[src/rtl/mem_bus_master.sv]
// mem_bus_master: single-access initiator for the MAIN_MEMORY bus.
// Latches one request, drives address/data, asserts an active-low RD or WR strobe
// until ACK or timeout, then returns read data with a one-cycle DONE pulse.
// Optional macro MEM_MASTER_BUS_ERROR_EN adds a sticky timeout error output.
module mem_bus_master #(
  parameter int unsigned DATAWIDTH_BUS  = 32,
  parameter int unsigned TIMEOUT_CYCLES = 4,
  parameter int unsigned TIMER_WIDTH    = 3
) (
  input  logic                     MEM_MASTER_CLOCK_50,
  input  logic                     MEM_MASTER_RESET_InLow,
  input  logic                     MEM_MASTER_REQ_In,
  input  logic                     MEM_MASTER_WE_In,
  input  logic [DATAWIDTH_BUS-1:0] MEM_MASTER_ADDR_InBUS,
  input  logic [DATAWIDTH_BUS-1:0] MEM_MASTER_WDATA_InBUS,
  output logic                     MEM_MASTER_BUSY_Out,
  output logic                     MEM_MASTER_DONE_Out,
  output logic [DATAWIDTH_BUS-1:0] MEM_MASTER_RDATA_OutBUS,
  output logic                     MEM_MASTER_MEM_RD_Out,
  output logic                     MEM_MASTER_MEM_WR_Out,
  output logic [DATAWIDTH_BUS-1:0] MEM_MASTER_MEM_ADDR_OutBUS,
  output logic [DATAWIDTH_BUS-1:0] MEM_MASTER_MEM_DATA_OutBUS,
  input  logic [DATAWIDTH_BUS-1:0] MEM_MASTER_MEM_DATA_InBUS,
  input  logic                     MEM_MASTER_MEM_ACK_In
`ifdef MEM_MASTER_BUS_ERROR_EN
  ,
  output logic                     MEM_MASTER_ERR_Out
`endif
);

  typedef enum logic [1:0] {
    S_IDLE,
    S_SETUP,
    S_STROBE,
    S_COMPLETE
  } state_e;

  localparam logic [TIMER_WIDTH-1:0] TIMER_LAST = TIMER_WIDTH'(TIMEOUT_CYCLES - 1);

  state_e                   state_q, state_d;
  logic [TIMER_WIDTH-1:0]   timer_q, timer_d;
  logic                     we_q, we_d;
  logic                     rd_q, rd_d;
  logic                     wr_q, wr_d;
  logic [DATAWIDTH_BUS-1:0] addr_q, addr_d;
  logic [DATAWIDTH_BUS-1:0] data_q, data_d;
  logic [DATAWIDTH_BUS-1:0] rdata_q, rdata_d;
  logic                     busy_q, busy_d;
  logic                     done_q, done_d;
`ifdef MEM_MASTER_BUS_ERROR_EN
  logic                     err_q, err_d;
`endif

  // State and output registers; strobes return high immediately on reset.
  always_ff @(posedge MEM_MASTER_CLOCK_50 or negedge MEM_MASTER_RESET_InLow) begin
    if (!MEM_MASTER_RESET_InLow) begin
      state_q <= S_IDLE;
      timer_q <= '0;
      we_q    <= 1'b0;
      rd_q    <= 1'b1;
      wr_q    <= 1'b1;
      addr_q  <= '0;
      data_q  <= '0;
      rdata_q <= '0;
      busy_q  <= 1'b0;
      done_q  <= 1'b0;
`ifdef MEM_MASTER_BUS_ERROR_EN
      err_q   <= 1'b0;
`endif
    end else begin
      state_q <= state_d;
      timer_q <= timer_d;
      we_q    <= we_d;
      rd_q    <= rd_d;
      wr_q    <= wr_d;
      addr_q  <= addr_d;
      data_q  <= data_d;
      rdata_q <= rdata_d;
      busy_q  <= busy_d;
      done_q  <= done_d;
`ifdef MEM_MASTER_BUS_ERROR_EN
      err_q   <= err_d;
`endif
    end
  end

  // Next-state and next-output logic for the access sequence.
  always_comb begin
    state_d = state_q;
    timer_d = timer_q;
    we_d    = we_q;
    rd_d    = rd_q;
    wr_d    = wr_q;
    addr_d  = addr_q;
    data_d  = data_q;
    rdata_d = rdata_q;
    busy_d  = busy_q;
    done_d  = 1'b0;
`ifdef MEM_MASTER_BUS_ERROR_EN
    err_d   = err_q;
`endif
    unique case (state_q)
      S_IDLE: begin
        if (MEM_MASTER_REQ_In) begin
          we_d   = MEM_MASTER_WE_In;
          addr_d = MEM_MASTER_ADDR_InBUS;
          if (MEM_MASTER_WE_In) begin
            data_d = MEM_MASTER_WDATA_InBUS;
          end
          busy_d  = 1'b1;
`ifdef MEM_MASTER_BUS_ERROR_EN
          err_d   = 1'b0;
`endif
          state_d = S_SETUP;
        end
      end
      S_SETUP: begin
        rd_d    = we_q;
        wr_d    = ~we_q;
        timer_d = '0;
        state_d = S_STROBE;
      end
      S_STROBE: begin
        if (MEM_MASTER_MEM_ACK_In) begin
          if (!we_q) begin
            rdata_d = MEM_MASTER_MEM_DATA_InBUS;
          end
          rd_d    = 1'b1;
          wr_d    = 1'b1;
          done_d  = 1'b1;
          state_d = S_COMPLETE;
        end else if (timer_q == TIMER_LAST) begin
`ifdef MEM_MASTER_BUS_ERROR_EN
          err_d = 1'b1;
`else
          // Timeout counts as success so memories that never ACK still return data.
          if (!we_q) begin
            rdata_d = MEM_MASTER_MEM_DATA_InBUS;
          end
`endif
          rd_d    = 1'b1;
          wr_d    = 1'b1;
          done_d  = 1'b1;
          state_d = S_COMPLETE;
        end else begin
          timer_d = timer_q + TIMER_WIDTH'(1);
        end
      end
      S_COMPLETE: begin
        busy_d  = 1'b0;
        state_d = S_IDLE;
      end
      default: begin
        state_d = S_IDLE;
      end
    endcase
  end

  assign MEM_MASTER_BUSY_Out        = busy_q;
  assign MEM_MASTER_DONE_Out        = done_q;
  assign MEM_MASTER_RDATA_OutBUS    = rdata_q;
  assign MEM_MASTER_MEM_RD_Out      = rd_q;
  assign MEM_MASTER_MEM_WR_Out      = wr_q;
  assign MEM_MASTER_MEM_ADDR_OutBUS = addr_q;
  assign MEM_MASTER_MEM_DATA_OutBUS = data_q;
`ifdef MEM_MASTER_BUS_ERROR_EN
  assign MEM_MASTER_ERR_Out         = err_q;
`endif

endmodule

[config.mk]
export PLATFORM = ihp-sg13g2
export DESIGN_NAME = mem_bus_master
export DESIGN_NICKNAME = d
export VERILOG_FILES = /design/src/rtl/mem_bus_master.sv
export SDC_FILE = /design/constraint.sdc
export NUM_CORES = 1
export LEC_CHECK = 0
export BUFFER_PORTS_ARGS = -buffer_cell sg13g2_buf_1
export CAP_MARGIN = 5
export CORE_UTILIZATION = 30
export CTS_BUF_LIST = sg13g2_buf_2
export DETAILED_ROUTE_END_ITERATION = 10
export GPL_TIMING_DRIVEN = 0
export PLACE_DENSITY = 0.55
export SLEW_MARGIN = 30
export SYNTH_ARGS = -nofsm -noshare
export SYNTH_HDL_FRONTEND = slang
export SYNTH_SLANG_ARGS = --single-unit
[constraint.sdc]
create_clock -name MEM_MASTER_CLOCK_50 -period 1.1 [get_ports MEM_MASTER_CLOCK_50]
set_input_delay 0.055 -clock MEM_MASTER_CLOCK_50 [delete_from_list [all_inputs] [get_ports MEM_MASTER_CLOCK_50]]
set_output_delay 0.055 -clock MEM_MASTER_CLOCK_50 [all_outputs]
set_load 0.01 [all_outputs]
======== Word level (Yosys, flattened, before mapping) ========
Cells that the tools add are included.
cells by class
  add/subtract/negate cells ............... 1
  bitwise gates (word level) .............. 1
  shifts and indexed selects .............. 0
  $lt $le $gt $ge ......................... 0
  divide/modulo/power cells ............... 0
  reduce and logical (&&, ||, !) cells .... 11
  equality and inequality tests ........... 8
  multipliers ............................. 0
  muxes and demuxes ....................... 19
operator list
  cell                 number
  $mux 32              3
  $reduce_and 2->1     5
  $pmux 2 s4           1
  $mux 1               6
  $mux 2               3
  $mux 3               2
  $ne 2x2->1 const B   3
  $pmux 1 s2           3
  $pmux 3 s2           1
  $reduce_and 3->1     2
  $reduce_bool 2->1    3
  $eq 2x2->1 const B   2
  $add 3x1->3 const B  1
  $eq 3x2->1 const B   1
  $ne 3x3->1 const B   1
  $eq 2x1->1 const B   1
  $logic_not 2->1      1
  $not 1->1            1
word-level totals
  register bits after elaboration ......... 106
  RAM bits ................................ 0
  latch bits .............................. 0
  bits of input ports ..................... 101
  output and inout port bits .............. 100
  memories ................................ 0
  bits in read-only memories .............. 0
  word-level logic and storage cells ...... 50

======== Depth between registers and ports, before layout ========
Gate-level depths: netlist of run 1.
  word-level depth ........................ 4
  gate-level depth with buffers ........... 8
  gate-level depth less buffers ........... 4

======== Least setup slack after synthesis of run 1 ========
No wires, ideal clock.
  path type ............................... flip-flop to flip-flop
  from .................................... register timer_q[1]
  to ...................................... register rdata_q[10] (netlist: MEM_MASTER_RDATA_OutBUS[10])
  arrival ................................. 0.948 ns
  setup time .............................. 0.122 ns
  setup slack ............................. 0.030 ns
  data required time ...................... 0.978 ns
  period minus slack after synthesis ...... 1.070 ns
  stages on the path, launching flop included .. 6
  path buffers ............................ 1
  path through ............................ dfrbpq_1 > nor2b_2 > a21oi_2 > nor3_2 > buf_8 > mux2_1
on the way
  longest elaborated chain between the ends .. 3
RTL lines
  what                         RTL line  source
  start: declaration           41        logic [TIMER_WIDTH-1:0] timer_q, timer_d;
  start signal: assignment     72        timer_q <= timer_d;
  $eq 3x2->1                   132       end else if (timer_q == TIMER_LAST) begin
  $reduce_bool 2->1 (no line)  --
  $reduce_and 2->1 (no line)   --
  end signal: assignment       78        rdata_q <= rdata_d;
  end: declaration             47        logic [DATAWIDTH_BUS-1:0] rdata_q, rdata_d;
No other way between the ends.
A chain may end at the register's enable or synchronous reset.

======== Worst setup path after layout of run 1 ========
  from .................................... register state_q[1]
  to ...................................... register data_q[5] (netlist: MEM_MASTER_MEM_DATA_OutBUS[5])
on the way
  longest elaborated chain between the ends .. 2
RTL lines
  what                        RTL line  source
  start: declaration          40        state_e state_q, state_d;
  start signal: assignment    71        state_q <= state_d;
  $logic_not 2->1             102       unique case (state_q)
  $reduce_and 3->1 (no line)  --
  end signal: assignment      77        data_q <= data_d;
  end: declaration            46        logic [DATAWIDTH_BUS-1:0] data_q, data_d;
No other way between the ends.

==> results.cfg, run 1 <==
[status]
status = finished with violations
violations = fanout limit, setup timing

[power]
p_seq_share_pct = 60.0
power_mw = 13.94
p_int_mw = 10.74
p_per_area_nw_per_um2 = 1208
switching_share_pct = 22.97
combinationalPowerShare_pct = 31.9
pwr-share-clk_pct = 8.1
p_leak_nw = 924.1
switchingPower_mw = 3.202
peakVddDrop_mv = 8.046

[drt]
wl_metal2_um = 9995
drt_wl_total_um = 18510
wl_per_cell_um = 30.04
wl_metal3_um = 8295
drt_iter0_drc = 107
num_vias = 3265
route.metal4.wl_um = 216
drcViolationCount = 0
drtAntennaViolNets = 0
drtPass1Iterations = 4
vias_per_cell = 5.300

[timing]
rsz0062_at_grt = yes
post-route-min-period_ns = 1.101
setup_viol = 1
finalWorstSetupSlack_ns = -0.001062
slew_viol_final = 0
finalCritPeriodShare_pct = 100.1
clock.fmax_ghz = 0.9082
hold_slack_ns = 0.1373
drv_fanout = 1
finClkSkew_ns = 0.01502
slew_headroom_pct = 90.29
hold_viol = 0
worst_slew_pin_slew_ns = 0.2434

[synth]
synth_nets = 354
synth_cells = 253
ys_types = 19
synth.avg_cell_area_sq_um = 30.06
ys_ff_latch = 106
syn-cell-area_sq_um = 7604
ys_warn_count = 1
yosysSeqAreaShare_pct = 68.29

[setup_path]
critPathKind = reg -> reg
cp-start-kind = flip-flop
worstReg2RegEnd = MEM_MASTER_MEM_DATA_OutBUS[5]
worstPathArrival_ns = 1.35
cp_max_fo = 8
cp-end-kind = flip-flop
r2r_cells = 8
reg2reg_slack_ns = -0.001
r2r-start = state_q[1]
required_ns = 1.35

[clock_network]
cts_tree = done
clkTransAtPathRegs_ns = 0.08
cts.sinks = 106
cts_root_buffer = buf_2
insertion_delay_ns = 0.37
clockBufferDepth = 2
numCtsBuffers = 17
cts_max_level = 4

[cells_and_area]
n_antenna_cell = 0
num-nets-final = 713
syn_to_final_growth_pct = 51.80
final_common_cell = buf_1
final_layout_size_suffix_gt1_share_pct = 7.792
most-common-layout-cells = buf_1 (231), dfrbpq_1 (103), dlygate4sd3_1 (98)

[die]
dieWidth_um = 194.2
fp.coreArea_sq_um = 24620
taps = 0
die_height_um = 194.2
start_util_pct = 30.88
ioPinCount = 201
die-area_sq_um = 37720
fp-row-count = 41

[global_route]
grt_max_degree = 17
grt-ovfl-total = 0
grt_pass1_wl_um = 27030
grtUsagemetal2_pct = 15.81
grt.busiest_layer = Metal2
grt_usage_pct = 6.469
use_metal4_pct = 0.2128
antenna_found_initial = 0
grt_pass1_vias = 3693
grt_use_metal3_pct = 10.41

[run]
maxCapViolCount = 0

[place]
dp_worst_setup_slack_ns = -0.5268
post-dp-hpwl_um = 12940
gp_congestion = 0.5573
portBuffers = 200

[worst_hold_path]
hp-class = in -> async
[timing repair]
action / CTS / global route
setup buffers: 13 / 6
setup endpoints to repair: 93 / 87
hold endpoints to repair: 102 / 0
resized for setup: 37 / 8
hold buffers: 98 / 0
pin swaps: 2 / 1
[sequential cells by signal, summed over array words and instances (netlist names)]
signal and count:
MEM_MASTER_MEM_ADDR_OutBUS 32, timer_q 3, MEM_MASTER_RDATA_OutBUS 32, we_q 1, MEM_MASTER_DONE_Out 1, MEM_MASTER_MEM_DATA_OutBUS 32
MEM_MASTER_BUSY_Out 1, MEM_MASTER_MEM_RD_Out 1, state_q 2, MEM_MASTER_MEM_WR_Out 1
[critical path, cell delays in order, from the launching register on]
cell	delay (ns)
dfrbpq_2	0.22
nor2b_2	0.06
nor2b_2	0.12
buf_8	0.09
and2_1	0.10
buf_8	0.10
buf_16	0.07
buf_16	0.07
mux2_1	0.16
[kinds of logic (layout without fill, tap and decap cells)]
group / count (synthesis) / in the layout / synth area share, %
buffers and inverters: 16 / 379 / 4.295
muxes: 96 / 96 / 22.91
DFF: 106 / 106 / 68.29
AOI/OAI and AO/OA: 11 / 11 / 1.646
and+or+nand+nor: 24 / 24 / 2.863
[cell type report]
| class | instances | area [sq um] |
|---|---|---|
| Buffer | 9 | 342.9 |
| Clock buffer | 17 | 154.2 |
| Clock inverter | 6 | 32.66 |
| Fill cell | 1364 | 13080 |
| Inverter | 4 | 21.77 |
| Multi-Input combinational cell | 131 | 2085 |
| Sequential cell | 106 | 5198 |
| Timing Repair Buffer | 343 | 3709 |
[power by group through the flow]
stage	combinational (mW)	clock [mW]	sequential [mW]
4_1_cts	4.40	1.21	8.36
3_5_place_dp	3.83	0	8.45
2_1_floorplan	1.88	0	8.75
3_3_place_gp	3.74	0	8.47
6_report	4.44	1.13	8.37
5_1_grt	4.81	1.34	8.51
[Yosys cell counts]
cell / n / area share [%]
dfrbpq_1: 106 / 68
mux2_1: 96 / 23
buf_8: 6 / 1.9
nor2_1: 6 / 0.57
a21oi_1: 5 / 0.60
inv_1: 4 / 0.29
nand2_1: 4 / 0.38
nand2b_1: 4 / 0.48
a221oi_1: 3 / 0.57
and2_1: 3 / 0.36
buf_16: 3 / 1.8
buf_2: 3 / 0.36
nor2b_2: 3 / 0.50
nor2b_1: 2 / 0.24
a21o_1: 1 / 0.17
a21oi_2: 1 / 0.19
nor3_2: 1 / 0.21
o21ai_1: 1 / 0.12
or2_1: 1 / 0.12
[worst max path at each step]
stage	start	endpoint	slack, ns	cells past startpoint
after floorplan	timer_q[1]	MEM_MASTER_RDATA_OutBUS[10]	0.03	5
after global placement	MEM_MASTER_RESET_InLow	MEM_MASTER_RDATA_OutBUS[12]	-1.73	1
after detailed placement	state_q[1]	MEM_MASTER_RDATA_OutBUS[3]	-0.53	7
after CTS	state_q[1]	MEM_MASTER_MEM_DATA_OutBUS[9]	-0.07	9
after global routing	state_q[1]	MEM_MASTER_MEM_DATA_OutBUS[5]	-0.08	8
final	state_q[1]	MEM_MASTER_MEM_DATA_OutBUS[5]	-0.001	8
[per-stage QoR]
step / TNS [ns] / instances / util, % / area (sq um)
2_1_floorplan: 0 / 253 / - / 7604
3_3_place_gp: -183.95 / 453 / 36.78 / 9056
3_5_place_dp: -37.03 / 480 / 37.57 / 9252
4_1_cts: -1.603 / 613 / 46.42 / 11430
5_1_grt: -2.217 / 616 / 46.88 / 11540
6_report: -0.001062 / 616 / 46.88 / 11540
[routing by layer]
layer | part of all wire, % | up-vias
Metal2 | 54 | 1543
Metal1 | - | 1698
Metal4 | 1.2 | 0
Metal3 | 45 | 24
Metal5 | 0 | -
No activity file was read; power rests on OpenSTA's default activity.
==> run 2: changes to the inputs <==
--- a/config.mk
+++ b/config.mk
@@ -6,12 +6,13 @@
 export NUM_CORES = 1
 export LEC_CHECK = 0
 export BUFFER_PORTS_ARGS = -buffer_cell sg13g2_buf_1
-export CAP_MARGIN = 5
+export CAP_MARGIN = 20
 export CORE_UTILIZATION = 30
 export CTS_BUF_LIST = sg13g2_buf_2
 export DETAILED_ROUTE_END_ITERATION = 10
 export GPL_TIMING_DRIVEN = 0
 export PLACE_DENSITY = 0.55
+export SKIP_LAST_GASP = 1
 export SLEW_MARGIN = 30
 export SYNTH_ARGS = -nofsm -noshare
 export SYNTH_HDL_FRONTEND = slang
==> results.cfg, run 2 (synthesized netlist as in run 1, its figures left out) <==
[status]
status = finished with violations
violations = fanout limit, setup timing

[setup_path]
worstReg2RegEnd = MEM_MASTER_MEM_DATA_OutBUS[5]
cp-start-kind = flip-flop
worstPathArrival_ns = 1.35
r2r-start = state_q[1]
r2r_cells = 8
crit_path_end = MEM_MASTER_MEM_DATA_OutBUS[5]
required_ns = 1.35
cp-end-kind = flip-flop
cp_max_fo = 8
reg2reg_slack_ns = -0.004
cp-startpoint = state_q[1]
critPathKind = reg -> reg

[power]
switching_share_pct = 23.04
switchingPower_mw = 3.206
peakVddDrop_mv = 8.046
p_int_mw = 10.71
pwr-share-clk_pct = 8.1
p_leak_nw = 925.5
p_per_area_nw_per_um2 = 1208
p_seq_share_pct = 60.1
combinationalPowerShare_pct = 31.7

[drt]
drtAntennaViolNets = 0
wl_per_cell_um = 30.10
drt_wl_total_um = 18540
num_vias = 3268
drcViolationCount = 0
drt_iter0_drc = 100
vias_per_cell = 5.305
drtPass1Iterations = 4

[clock_network]
cts.sinks = 106
clockBufferDepth = 2
numCtsBuffers = 17
cts_root_buffer = buf_2
clkTransAtPathRegs_ns = 0.08
cts_tree = done
cts_max_level = 4
insertion_delay_ns = 0.37

[cells_and_area]
multi_input_area_sq_um = 2085
n_antenna_cell = 0
syn_to_final_growth_pct = 51.44
most-common-layout-cells = buf_1 (230), dfrbpq_1 (103), dlygate4sd3_1 (98)
seq_area_sq_um = 5198
n_fill_cell = 1363
final_layout_size_suffix_gt1_share_pct = 7.955
num-nets-final = 713
final_common_cell = buf_1

[timing]
finalCritPeriodShare_pct = 100.3
clock.fmax_ghz = 0.9060
finalWorstSetupSlack_ns = -0.003740
rsz0062_at_grt = yes
finClkSkew_ns = 0.01487
slew_headroom_pct = 90.30
tns_ns = -0.003740
slew_viol_final = 0
hold_slack_ns = 0.1381
hold_viol = 0
post-route-min-period_ns = 1.104
setup_viol = 1
worst_slew_pin_slew_ns = 0.2433
drv_fanout = 1

[die]
die-area_sq_um = 37720
die_height_um = 194.2
fp.coreArea_sq_um = 24620
dieWidth_um = 194.2
taps = 0
ioPinCount = 201
fp-row-count = 41
start_util_pct = 30.88

[global_route]
grt_usage_pct = 6.459
grt_pass1_wl_um = 26950
grt_pass1_vias = 3681
antenna_found_initial = 0
grt-ovfl-total = 0
grt_max_degree = 17

[place]
portBuffers = 200
dp_worst_setup_slack_ns = -0.5268
gp_congestion = 0.5573
post-dp-hpwl_um = 12940

[worst_hold_path]
hp-class = in -> reg

[run]
maxCapViolCount = 0
-- run 2: metal layers --
metal / vias to the layer above / GRT usage [%] / wire length (um)
Metal2: 1548 / 15.79 / 9983
Metal3: 22 / 10.39 / 8313
Metal1: 1698 / - / -
Metal4: 0 / 0.2128 / 245
Metal5: - / 0 / 0
-- run 2: worst min path at each step --
stage                                from                        endpoint  cells after the start
2_1_floorplan      MEM_MASTER_RESET_InLow             MEM_MASTER_BUSY_Out                      0
3_3_place_gp   MEM_MASTER_WDATA_InBUS[19]  MEM_MASTER_MEM_DATA_OutBUS[19]                      2
3_5_place_dp    MEM_MASTER_ADDR_InBUS[27]  MEM_MASTER_MEM_ADDR_OutBUS[27]                      2
4_1_cts                  MEM_MASTER_WE_In  MEM_MASTER_MEM_DATA_OutBUS[27]                      5
5_1_grt                  MEM_MASTER_WE_In  MEM_MASTER_MEM_DATA_OutBUS[27]                      5
6_report                 MEM_MASTER_WE_In  MEM_MASTER_MEM_DATA_OutBUS[27]                      5
-- run 2: power by group through the flow --
stage | Combinational [mW] | Sequential (mW) | Clock [mW]
6_report | 4.41 | 8.37 | 1.13
5_1_grt | 4.78 | 8.51 | 1.34
4_1_cts | 4.34 | 8.36 | 1.21
3_5_place_dp | 3.83 | 8.45 | 0
3_3_place_gp | 3.74 | 8.47 | 0
2_1_floorplan | 1.88 | 8.75 | 0
-- run 2: area by class of cell --
type,instances,area share (%)
flip-flops and latches,106,45.14
repair buffers,343,32.09
multi-input cells,131,18.10
plain buffers,9,2.852
clock buffers,17,1.339
clock inverters,6,0.2836
inverters,4,0.1891
-- run 2: worst max-delay path, cell delays in order (launching register included) --
cell and delay, ns:
dfrbpq_2 0.22, nor2b_2 0.06, nor2b_2 0.12, buf_8 0.09, and2_1 0.10, buf_8 0.10, buf_16 0.07, buf_16 0.07
mux2_1 0.16
-- run 2: what timing repair did --
item | CTS | global route
hold endpoints to repair | 102 | 0
endpoints found under the setup margin | 93 | 86
pin swaps | 2 | 1
setup buffers | 13 | 6
resized for setup | 34 | 9
hold buffers | 98 | 0
-- run 2: metrics by stage --
stage	instances	utilization [%]	power (mW)	instance area, sq um
finish	616	46.77	13.92	11520
global placement	453	36.78	12.21	9056
global route	616	46.77	14.63	11520
CTS	613	46.15	13.90	11360
detailed placement	480	37.57	12.27	9252
floorplan	253	-	10.63	7604
==> run 3: changes to the inputs <==
--- a/config.mk
+++ b/config.mk
@@ -11,8 +11,9 @@
 export CTS_BUF_LIST = sg13g2_buf_2
 export DETAILED_ROUTE_END_ITERATION = 10
 export GPL_TIMING_DRIVEN = 0
+export MAX_ROUTING_LAYER = Metal4
 export PLACE_DENSITY = 0.55
-export SKIP_LAST_GASP = 1
+export SETUP_SLACK_MARGIN = 0.4
 export SLEW_MARGIN = 30
 export SYNTH_ARGS = -nofsm -noshare
 export SYNTH_HDL_FRONTEND = slang
==> results.cfg, run 3 (synthesized netlist as in run 1, its figures left out) <==
[place]
dp_worst_setup_slack_ns = -0.5198
gp_congestion = 0.7121
portBuffers = 200
post-dp-hpwl_um = 12990

[timing]
finalCritPeriodShare_pct = 114.9
slew_viol_final = 0
hold_viol = 0
drv_fanout = 1
clock.fmax_ghz = 0.7913
hold_slack_ns = 0.05729
setup_viol = 97
slew_headroom_pct = 90.62
worst_slew_pin_slew_ns = 0.2353
post-route-min-period_ns = 1.264
finalWorstSetupSlack_ns = -0.1637
rsz0062_at_grt = yes
finClkSkew_ns = 0.01178

[global_route]
grt-ovfl-total = 0
grt_max_degree = 17
grt_pass1_vias = 4027
antenna_found_initial = 0
grt_usage_pct = 9.579
grt_pass1_wl_um = 29060

[status]
violations = fanout limit, setup timing
status = finished with violations

[power]
p_per_area_nw_per_um2 = 1254
p_leak_nw = 834.8
peakVddDrop_mv = 12.34

[clock_network]
clkTransAtPathRegs_ns = 0.09
cts_root_buffer = buf_2
insertion_delay_ns = 0.37
cts_max_level = 4
clockBufferDepth = 2
cts.sinks = 106
numCtsBuffers = 17
cts_tree = done

[drt]
wl_per_cell_um = 28.40
wl_metal2_um = 11900
drcViolationCount = 0
drt_wl_total_um = 20820
num_vias = 3619
wl_metal3_um = 8785
drtPass1Iterations = 4
drt_iter0_drc = 162
drtAntennaViolNets = 0
route.metal4.wl_um = 137
vias_per_cell = 4.937

[setup_path]
cp_num_buf_inv = 6
crit_cells = 10
required_ns = 1.37
cp_max_fo = 8
critPathKind = reg -> reg
cp-end-kind = flip-flop
critPathTopFamily = buffers and inverters
r2r_cells = 10
worstPathArrival_ns = 1.53
critical_path.slowest_cell = dfrbpq_2
cp_cell_sequence = buf_8 > buf_16 > nor2b_2 > nor2b_2 > buf_8 > and2_1 > buf_8 > buf_16 > buf_16 > mux2_1
cp_slowest_stage_delay_ns = 0.22
cp-start-kind = flip-flop

[cells_and_area]
n_fill_cell = 1215
final_common_cell = buf_1
syn_to_final_growth_pct = 83.23
final_layout_size_suffix_gt1_share_pct = 32.74
num-nets-final = 821
most-common-layout-cells = buf_1 (209), buf_2 (98), dlygate4sd3_1 (97)
n_antenna_cell = 0
finalCoreUtilization_pct = 56.58

[die]
start_util_pct = 30.88
die-area_sq_um = 37720
dieWidth_um = 194.2
die_height_um = 194.2
ioPinCount = 201
fp.coreArea_sq_um = 24620
fp-row-count = 41
taps = 0

[worst_hold_path]
hp-class = in -> async

[run]
maxCapViolCount = 0
-- run 3: cell count changes in the layout (fill, tap and decap cells not counted), moves of 2 or more --
| cell | before | now |
|---|---|---|
| dfrbpq_2 | 3 | 48 |
| buf_16 | 12 | 26 |
| buf_2 | 22 | 98 |
| inv_2 | 0 | 2 |
| nor2_2 | 0 | 2 |
| inv_1 | 10 | 8 |
| buf_8 | 7 | 56 |
| buf_1 | 230 | 209 |
| dfrbpq_1 | 103 | 58 |
| nor2_1 | 6 | 4 |
-- run 3: what timing repair did --
action | 4_1_cts | 5_1_grt
pin swaps | 4 | 2
setup buffers | 97 | 28
endpoints found under the hold margin | 102 | 1
gates resized for setup | 182 | 108
setup endpoints to repair | 230 | 208
hold buffers | 96 | 1
-- run 3: metal layers --
metal	part of all wire [%]	GRT usage, %
Metal5	0	-
Metal4	0.66	0
Metal3	42	10.84
Metal2	57	17.56
-- run 3: power breakdown --
part,switching (mW),internal [mW]
logic,2.28,5.19
registers,0.783,7.91
clock network,0.831,0.474
total,3.89,13.6
-- run 3: layout make-up --
cell class | count | area (sq um) | share of cell area [%]
timing repair buffer | 448 | 5775 | 41.45
sequential | 106 | 5280 | 37.90
multi-input combinational | 131 | 2105 | 15.11
buffer | 12 | 479.0 | 3.438
clock buffer | 26 | 235.9 | 1.693
clock inverter | 6 | 32.66 | 0.2344
inverter | 4 | 25.40 | 0.1823
-- run 3: stage by stage --
| step | total power [mW] | area (sq um) | TNS (ns) | instances |
|---|---|---|---|---|
| floorplan | 10.64 | 7606 | 0 | 253 |
| global placement | 12.22 | 9057 | -177.05 | 453 |
| detailed placement | 12.29 | 9246 | -35.23 | 479 |
| CTS | 15.56 | 12680 | -9.469 | 704 |
| global route | 18.27 | 13930 | -16.08 | 733 |
| finish | 17.47 | 13930 | -10.21 | 733 |
-- run 3: path summary, 6_finish.rpt --
check	startpoint	slack [ns]	endpoint
max in group asynchronous	MEM_MASTER_RESET_InLow	0.47	MEM_MASTER_MEM_DATA_OutBUS[15]
hold reg to reg	timer_q[1]	0.31	timer_q[2]
setup reg to reg	state_q[1]	-0.16	MEM_MASTER_MEM_DATA_OutBUS[27]
min in group MEM_MASTER_CLOCK_50	MEM_MASTER_WE_In	0.14	MEM_MASTER_MEM_DATA_OutBUS[11]
setup / recovery	state_q[1]	-0.16	MEM_MASTER_MEM_DATA_OutBUS[27]
hold / removal	MEM_MASTER_RESET_InLow	0.06	MEM_MASTER_MEM_DATA_OutBUS[9]
-- run 3: worst reg2reg max path: cells and delay by family, from the launching register on --
kind,cells,stage delay [ns]
multiplexers,1,0.16
buffers and inverters,6,0.50
flip-flops,1,0.22
AND/OR/NAND/NOR,3,0.28
